<file path="src/rtl/seq_alu.sv">
// Sequential ALU feeding the accumulator: PASS_B/ADD/SUB in one cycle, MUL as N-cycle shift-add.
// Define SEQ_ALU_MUL_EN to build the multiplier; otherwise op 11 behaves as PASS_B.
module seq_alu #(
    parameter int unsigned N = 15
) (
    input  logic         clk,
    input  logic         rst,
    input  logic         start,
    input  logic [1:0]   op,
    input  logic [N-1:0] a,
    input  logic [N-1:0] b,
    output logic [N-1:0] alu_out,
    output logic         alu_to_ac,
    output logic         busy,
    output logic         z_flag
);

    localparam logic [1:0] IDLE    = 2'd0;
    localparam logic [1:0] DONE    = 2'd2;
    localparam logic [1:0] OP_ADD  = 2'b01;
    localparam logic [1:0] OP_SUB  = 2'b10;
`ifdef SEQ_ALU_MUL_EN
    localparam logic [1:0] MUL_RUN = 2'd1;
    localparam logic [1:0] OP_MUL  = 2'b11;
    localparam int unsigned CW     = (N > 1) ? $clog2(N) : 1;

    logic [N-1:0]  mcand_q, mcand_d;
    logic [N-1:0]  mplier_q, mplier_d;
    logic [N-1:0]  prod_q, prod_d;
    logic [CW-1:0] cnt_q, cnt_d;
    logic [N-1:0]  sum;
`endif

    logic [1:0]   state_q, state_d;
    logic [N-1:0] alu_out_q, alu_out_d;
    logic         z_q, z_d;
    logic [N-1:0] result;
    logic         load;

    always_comb begin
        state_d   = state_q;
        alu_out_d = alu_out_q;
        z_d       = z_q;
        result    = '0;
        load      = 1'b0;
`ifdef SEQ_ALU_MUL_EN
        mcand_d   = mcand_q;
        mplier_d  = mplier_q;
        prod_d    = prod_q;
        cnt_d     = cnt_q;
        sum       = prod_q + (mplier_q[0] ? mcand_q : '0);
`endif
        case (state_q)
            IDLE: begin
                if (start) begin
`ifdef SEQ_ALU_MUL_EN
                    if (op == OP_MUL) begin
                        mcand_d  = a;
                        mplier_d = b;
                        prod_d   = '0;
                        cnt_d    = '0;
                        state_d  = MUL_RUN;
                    end else
`endif
                    begin
                        unique case (op)
                            OP_ADD:  result = a + b;
                            OP_SUB:  result = a - b;
                            default: result = b;
                        endcase
                        load    = 1'b1;
                        state_d = DONE;
                    end
                end
            end
`ifdef SEQ_ALU_MUL_EN
            MUL_RUN: begin
                prod_d   = sum;
                mcand_d  = mcand_q << 1;
                mplier_d = mplier_q >> 1;
                cnt_d    = cnt_q + CW'(1);
                // Always exactly N iterations; the last one commits the product.
                if (cnt_q == CW'(N - 1)) begin
                    result  = sum;
                    load    = 1'b1;
                    state_d = DONE;
                end
            end
`endif
            DONE:    state_d = IDLE;
            default: state_d = IDLE;
        endcase
        if (load) begin
            alu_out_d = result;
            z_d       = (result == '0);
        end
    end

    always_ff @(posedge clk) begin
        if (rst) begin
            state_q   <= IDLE;
            alu_out_q <= '0;
            z_q       <= 1'b0;
`ifdef SEQ_ALU_MUL_EN
            mcand_q   <= '0;
            mplier_q  <= '0;
            prod_q    <= '0;
            cnt_q     <= '0;
`endif
        end else begin
            state_q   <= state_d;
            alu_out_q <= alu_out_d;
            z_q       <= z_d;
`ifdef SEQ_ALU_MUL_EN
            mcand_q   <= mcand_d;
            mplier_q  <= mplier_d;
            prod_q    <= prod_d;
            cnt_q     <= cnt_d;
`endif
        end
    end

    assign alu_out   = alu_out_q;
    assign alu_to_ac = (state_q == DONE);
    assign busy      = (state_q != IDLE);
    assign z_flag    = z_q;

endmodule

</file>
<file path="config.mk">
export PLATFORM = ihp-sg13g2
export DESIGN_NAME = seq_alu
export DESIGN_NICKNAME = d
export VERILOG_FILES = /design/src/rtl/seq_alu.sv
export SDC_FILE = /design/constraint.sdc
export NUM_CORES = 1
export LEC_CHECK = 0
export ABC_CLOCK_PERIOD_IN_PS = 2600
export BUFFER_PORTS_ARGS = -buffer_cell sg13g2_buf_2
export CAP_MARGIN = 0
export CELL_PAD_IN_SITES_DETAIL_PLACEMENT = 0
export CELL_PAD_IN_SITES_GLOBAL_PLACEMENT = 1
export CORE_MARGIN = 24
export CORE_UTILIZATION = 35
export CTS_BUF_LIST = sg13g2_buf_4
export DETAILED_ROUTE_END_ITERATION = 8
export PLACE_DENSITY_LB_ADDON = 0.12
export SYNTH_ARGS = -nofsm -noshare
export SYNTH_HDL_FRONTEND = slang
export SYNTH_SLANG_ARGS = --single-unit
</file>
<file path="constraint.sdc">
create_clock -name clk -period 2.6 [get_ports clk]
set_input_delay 0.26 -clock clk [delete_from_list [all_inputs] [get_ports clk]]
set_output_delay 0.26 -clock clk [all_outputs]
set_load 0.02 [all_outputs]
</file>
==> impl_metrics.py, run 1 <==
metrics = {
    "clocking": {
        "cts_buffers": 5,
        "clockBufferDepth": 2,
        "cts_tree": "built",
        "cts_root_buffer": "buf_4",
        "cts.sinks": 17,
        "htreeDepth": 2,
        "insertion_delay_ns": 0.19,
        "clkTransAtPathRegs_ns": 0.04,
    },
    "finish": {
        "final_cells": 665,
        "layout-drive-gt1-share": 0.1414,
        "diodes": 0,
        "final_nets": 699,
        "nFillCells": 1017,
        "syn2layout_area_growth_pct": 23.29,
        "final_cell_area_um2": 6886,
    },
    "power_and_ir_drop": {
        "combPwrFrac": 0.474,
        "power.net_switching_uw": 339.2,
        "swShare": 0.3389,
        "seqPwrFrac": 0.386,
        "clkPwrFrac": 0.140,
        "total_leakage_power_uw": 0.5440,
        "p_per_area_nw_per_um2": 145.4,
        "internal_power_uw": 661.2,
        "ir_drop_mv": 2.969,
    },
    "sta": {
        "fin_crit_sh": 0.9609,
        "drv_fanout": 0,
        "setup_viol": 0,
        "finalHoldViolations": 0,
        "worst_slack_ns": 0.1016,
        "fin_crit_ns": 2.498,
        "skew_ns": 0.003604,
        "maxSlewHeadroom": 0.8606,
        "fin_tns_setup_ns": 0,
        "drv_slew": 0,
        "rsz0062_at_grt": "yes",
        "max_freq_mhz": 400.3,
        "tightest_slew_ns": 0.3495,
    },
    "global_routing": {
        "antenna_found_initial": 0,
        "grt_overflow": 0,
        "grt_usage": 0.06220,
        "grt_pass1_wl_mm": 23.04,
        "grt_pass1_vias": 3877,
        "grt_start_max_net_pins": 9,
    },
    "setup_path": {
        "cp.depth": 17,
        "worstSetupEndpointType": "flip-flop",
        "r2r-start": "state_q[1]",
        "path_max_fanout": 6,
        "required_ns": 2.68,
        "crit_arrival_ns": 2.58,
        "rrSetupSlack_ns": 1.07,
        "crit_family": "simple AND/OR/NAND/NOR gates",
        "worstReg2RegEnd": "z_flag",
        "reg2reg_depth": 10,
        "critPathKind": "input port to flip-flop",
        "worst_setup_path_start_kind": "input port",
        "crit_chain": "buf_8, or4_1, buf_2, or4_1, a21oi_1, o21ai_1, a22oi_1, a21o_2, a21oi_1, nor2_1, nand2b_1, a221oi_1, buf_2, mux2_1, nor4_2, nand3_1, a21o_1",
        "crit_buf_inv": 3,
        "cp_slowest_cell": "or4_1",
        "crit_path_max_incr_delay_ns": 0.25,
    },
    "placed_design": {
        "port_buffers": 52,
        "dp_cells": 652,
        "pre_cts_ws_ns": -0.1568,
        "hpwl_mm": 12.12,
        "gp_congestion": 0.5222,
        "place_area_um2": 6693,
    },
    "logic_synthesis": {
        "synth_compound_gate_area_share": 0.2257,
        "synth_area_um2": 5585,
        "synth_largest_area_cell": "dfrbpq_1",
        "synth_warnings": 1,
        "yosysMostFrequentCell": "nand2_1",
        "synth.area.top_cells": "dfrbpq_1 (15%), o21ai_1 (8.3%), nand2_1 (7.4%)",
        "synth_mux_area_frac": 0.03932,
        "synth.avg_cell_area_um2": 11.04,
        "synth_comb_area_leader": "simple AND/OR/NAND/NOR gates",
        "syn_inst": 506,
        "ys_seq_area_frac": 0.1491,
        "synth_top_area_frac": 0.1491,
        "synth-seq-cells": 17,
        "yosys.area_share.xor_xnor": 0.07278,
        "synth_common_cells": "nand2_1 (57), nor2_1 (54), o21ai_1 (51)",
        "ys_types": 37,
        "synth-simple-area-share": 0.4052,
        "ys.flop_type": "dfrbpq_1",
    },
    "drt": {
        "metal4_length_um": 264,
        "viasPerCell": 5.774,
        "dr_wl_metal3_mm": 6.741,
        "dr.pass1.iters": 4,
        "drc": 0,
        "ant_nets": 0,
        "drt_iter0_drc": 189,
        "via_count": 3840,
        "wl_metal2_mm": 7.431,
        "post_drt_wl_per_cell_um": 21.71,
        "totalWireLength_mm": 14.44,
    },
    "min_path": {
        "hold_depth": 2,
        "hp-start": "rst",
        "min-delay-path-class": "input port to flip-flop",
        "whs_endpoint": "alu_out[8]",
    },
    "floorplanning": {
        "io-pin-count": 53,
        "die-area_um2": 30390,
        "n_tap_cell": 0,
        "start_util": 0.3657,
        "num_rows": 32,
        "dieHeight_um": 174.3,
        "core_area_um2": 15270,
        "die_x_um": 174.3,
    },
    "job": {
        "maxCapViolCount": 0,
    },
    "status": {
        "status": "complete, no violations",
    },
}
==> layout make-up <==
cell class                 count  area (um^2)  share of cell area
sequential                    17        832.8              0.1209
clock buffer                   5        72.58             0.01054
tie                           17        123.4             0.01792
multi-input combinational    415         4184              0.6076
inverter                      23        125.2             0.01818
clock inverter                 3        16.33            0.002372
timing repair buffer         185         1531              0.2224
==> worst max-delay path by stage <==
stage / slack [ns] / startpoint / end
6_report: 0.10 / b[0] / z_flag
5_1_grt: -0.1 / b[0] / z_flag
3_3_place_gp: -0.13 / b[1] / z_flag
3_5_place_dp: -0.16 / b[1] / z_flag
2_1_floorplan: 0.11 / b[1] / z_flag
4_1_cts: 0.04 / b[1] / z_flag
==> flip-flops by register name, summed over array words and instances (netlist names) <==
name     flops
alu_out     15
state_q      1
z_flag       1
==> metal layers <==
metal / track usage / vias up / share of wire
Metal5: 0 / - / 0
Metal4: 0 / 0 / 0.018
Metal1: - / 2072 / -
Metal3: 0.1058 / 60 / 0.47
Metal2: 0.1472 / 1708 / 0.51
==> cells by family (layout without fill, tap and decap cells) <==
family,Yosys count,after routing
buffers and inverters,73,216
muxes,11,11
DFF,17,17
other,1,17
xor gates and xnor gates,28,28
AOI/OAI and AO/OA,126,126
and+or+nand+nor,250,250
==> power by group through the flow <==
stage	logic (uW)	clock network [uW]	registers [uW]
global placement	460	0	390
finish	475	140	386
global route	529	160	388
detailed placement	464	0	390
floorplan	303	0	401
CTS	466	145	386
==> repair_timing <==
action	4_1_cts	5_1_grt
setup buffers	0	5
gates resized for setup	0	11
hold buffers	0	0
endpoints found under the setup margin	0	5
==> per-stage QoR <==
step / hold WS, ns / util / power (uW)
final: 0.2478 / 0.4509 / 1001
after global routing: 0.2487 / 0.4509 / 1077
after CTS: 0.2412 / 0.4442 / 997.3
after detailed placement: 0.3001 / 0.4383 / 854.5
after global placement: 0.2892 / 0.4383 / 850.4
after floorplan: 0.3186 / - / 704.2
==> layout by cell type, fill, tap and decap left out, types with 24 or more instances in the layout <==
master / n
xnor2_1: 24
nor2_1: 53
nand3_1: 26
inv_1: 26
o21ai_1: 51
buf_1: 114
nor3_1: 24
a21oi_1: 40
nand2_1: 57
buf_2: 65
(Power assumes the default switching activity.)
==> run 2: changes to the inputs <==
--- a/config.mk
+++ b/config.mk
@@ -8,13 +8,13 @@
 export ABC_CLOCK_PERIOD_IN_PS = 2600
 export BUFFER_PORTS_ARGS = -buffer_cell sg13g2_buf_2
 export CAP_MARGIN = 0
-export CELL_PAD_IN_SITES_DETAIL_PLACEMENT = 0
+export CELL_PAD_IN_SITES_DETAIL_PLACEMENT = 1
 export CELL_PAD_IN_SITES_GLOBAL_PLACEMENT = 1
 export CORE_MARGIN = 24
 export CORE_UTILIZATION = 35
 export CTS_BUF_LIST = sg13g2_buf_4
 export DETAILED_ROUTE_END_ITERATION = 8
-export PLACE_DENSITY_LB_ADDON = 0.12
+export PLACE_DENSITY_LB_ADDON = 0.1
 export SYNTH_ARGS = -nofsm -noshare
 export SYNTH_HDL_FRONTEND = slang
 export SYNTH_SLANG_ARGS = --single-unit
==> impl_metrics.py, run 2 (same netlist as run 1, synthesis figures left out) <==
metrics = {
    "floorplanning": {
        "core_area_um2": 15270,
        "num_rows": 32,
        "io-pin-count": 53,
        "die-area_um2": 30390,
        "dieHeight_um": 174.3,
        "n_tap_cell": 0,
        "die_x_um": 174.3,
        "start_util": 0.3657,
    },
    "finish": {
        "nFillCells": 1270,
        "syn2layout_area_growth_pct": 24.76,
        "final_cell_mix": "buf_1 (121), buf_2 (65), nand2_1 (56)",
        "utilization": 0.4563,
        "layout_commonest_cell": "buf_1",
        "largest_reg_flops": 15,
        "diodes": 0,
        "layout-drive-gt1-share": 0.1386,
        "final_nets": 705,
    },
    "drt": {
        "drt_iter0_drc": 181,
        "totalWireLength_mm": 15.59,
        "post_drt_wl_per_cell_um": 23.24,
        "drc": 0,
        "ant_nets": 0,
        "viasPerCell": 5.818,
        "via_count": 3904,
        "dr.pass1.iters": 4,
    },
    "clocking": {
        "insertion_delay_ns": 0.18,
        "cts_tree": "built",
        "holdBufCountCts": 0,
        "cts.sinks": 17,
        "cts_root_buffer": "buf_4",
        "clkTransAtPathRegs_ns": 0.04,
        "cts_buffers": 5,
        "htreeDepth": 2,
        "clockBufferDepth": 2,
    },
    "sta": {
        "drv_fanout": 0,
        "worst_slack_ns": 0.05695,
        "fin_crit_sh": 0.9781,
        "fin_crit_ns": 2.543,
        "finalHoldViolations": 0,
        "rsz0062_at_grt": "yes",
        "skew_ns": 0.002579,
        "setup_viol": 0,
        "maxSlewHeadroom": 0.8639,
        "drv_slew": 0,
        "tightest_slew_ns": 0.3412,
        "max_freq_mhz": 393.2,
    },
    "global_routing": {
        "grt_usage": 0.06730,
        "grt_overflow": 0,
        "antenna_found_initial": 0,
        "grt_pass1_wl_mm": 25.16,
        "grt_start_max_net_pins": 9,
        "grt_pass1_vias": 4159,
    },
    "power_and_ir_drop": {
        "total_leakage_power_uw": 0.4688,
        "ir_drop_mv": 5.344,
        "p_per_area_nw_per_um2": 145.7,
    },
    "placed_design": {
        "pre_cts_ws_ns": -0.2807,
        "port_buffers": 52,
        "gp_congestion": 0.5164,
        "hpwl_mm": 13.19,
    },
    "job": {
        "maxCapViolCount": 0,
    },
    "setup_path": {
        "cp_slowest_cell": "or4_1",
        "worst_path_most_repeated_cell": "buf_1",
        "worst_setup_path_start_kind": "input port",
        "required_ns": 2.67,
        "crit_arrival_ns": 2.61,
        "crit_chain": "buf_16, or4_1, buf_8, or4_1, buf_1, a21oi_1, o21ai_1, o21ai_1, a221oi_1, buf_1, buf_1, a21oi_1, nor4_2, a221oi_1, buf_2, mux2_1, nor4_2, nand3_1, a21o_1",
        "crit_path_max_incr_delay_ns": 0.23,
        "worstSetupEndpointType": "flip-flop",
        "path_max_fanout": 7,
        "critPathKind": "input port to flip-flop",
    },
    "min_path": {
        "min-delay-path-class": "input port to flip-flop",
    },
    "status": {
        "status": "complete, no violations",
    },
}
==> run 2: stage by stage <==
stage                     setup TNS [ns]  cell area [um^2]  power (uW)  hold WS (ns)  instances
after floorplan                        0              5701       704.2        0.3186        522
after global placement           -0.4539              6672       848.5        0.2910        652
after detailed placement         -0.9886              6672       860.7        0.2896        652
after CTS                              0              6777        1002        0.2380        662
after global routing             -0.4217              6967        1091        0.2364        671
final                                  0              6967        1015        0.2406        671
==> run 2: final cells by class <==
type / count / area, um^2 / area share
tie: 17 / 123.4 / 0.01771
sequential: 17 / 832.8 / 0.1195
clock buffer: 5 / 72.58 / 0.01042
clock inverter: 3 / 16.33 / 0.002344
timing repair buffer: 191 / 1598 / 0.2294
inverter: 23 / 125.2 / 0.01797
multi-input combinational: 415 / 4199 / 0.6026
==> run 2: where the power goes <==
| part | internal (uW) | switching (uW) |
|---|---|---|
| clock | 74.0 | 62.1 |
| sequential | 379 | 6.25 |
| combinational | 215 | 278 |
| total | 668 | 347 |
==> run 2: path summary, 6_finish.rpt <==
check | start | end | slack (ns) | cells past startpoint
max | b[0] | z_flag | 0.06 | 19
min | rst | alu_out[4] | 0.24 | 2
max reg2reg | state_q[1] | z_flag | 0.98 | 10
min reg2reg | alu_out[4] | alu_out[4] | 0.30 | 2
==> run 2: metal layers <==
metal   routed length [um]  GRT usage
Metal2                8340     0.1642
Metal3                7083     0.1107
Metal4                 163          0
Metal5                   6          0
==> run 2: repair_timing <==
| action | 4_1_cts | 5_1_grt |
|---|---|---|
| setup buffers | 2 | 9 |
| cloned | 0 | 0 |
| resized for setup | 0 | 17 |
| setup endpoints to repair | 3 | 5 |
| pin swaps | 2 | 22 |
==> run 2: worst max-delay path: cells and delay by family <==
family,cells,cell delay [ns]
muxes,1,0.18
buffers and inverters,6,0.58
AOI/OAI and AO/OA,7,0.79
and+or+nand+nor,5,0.79
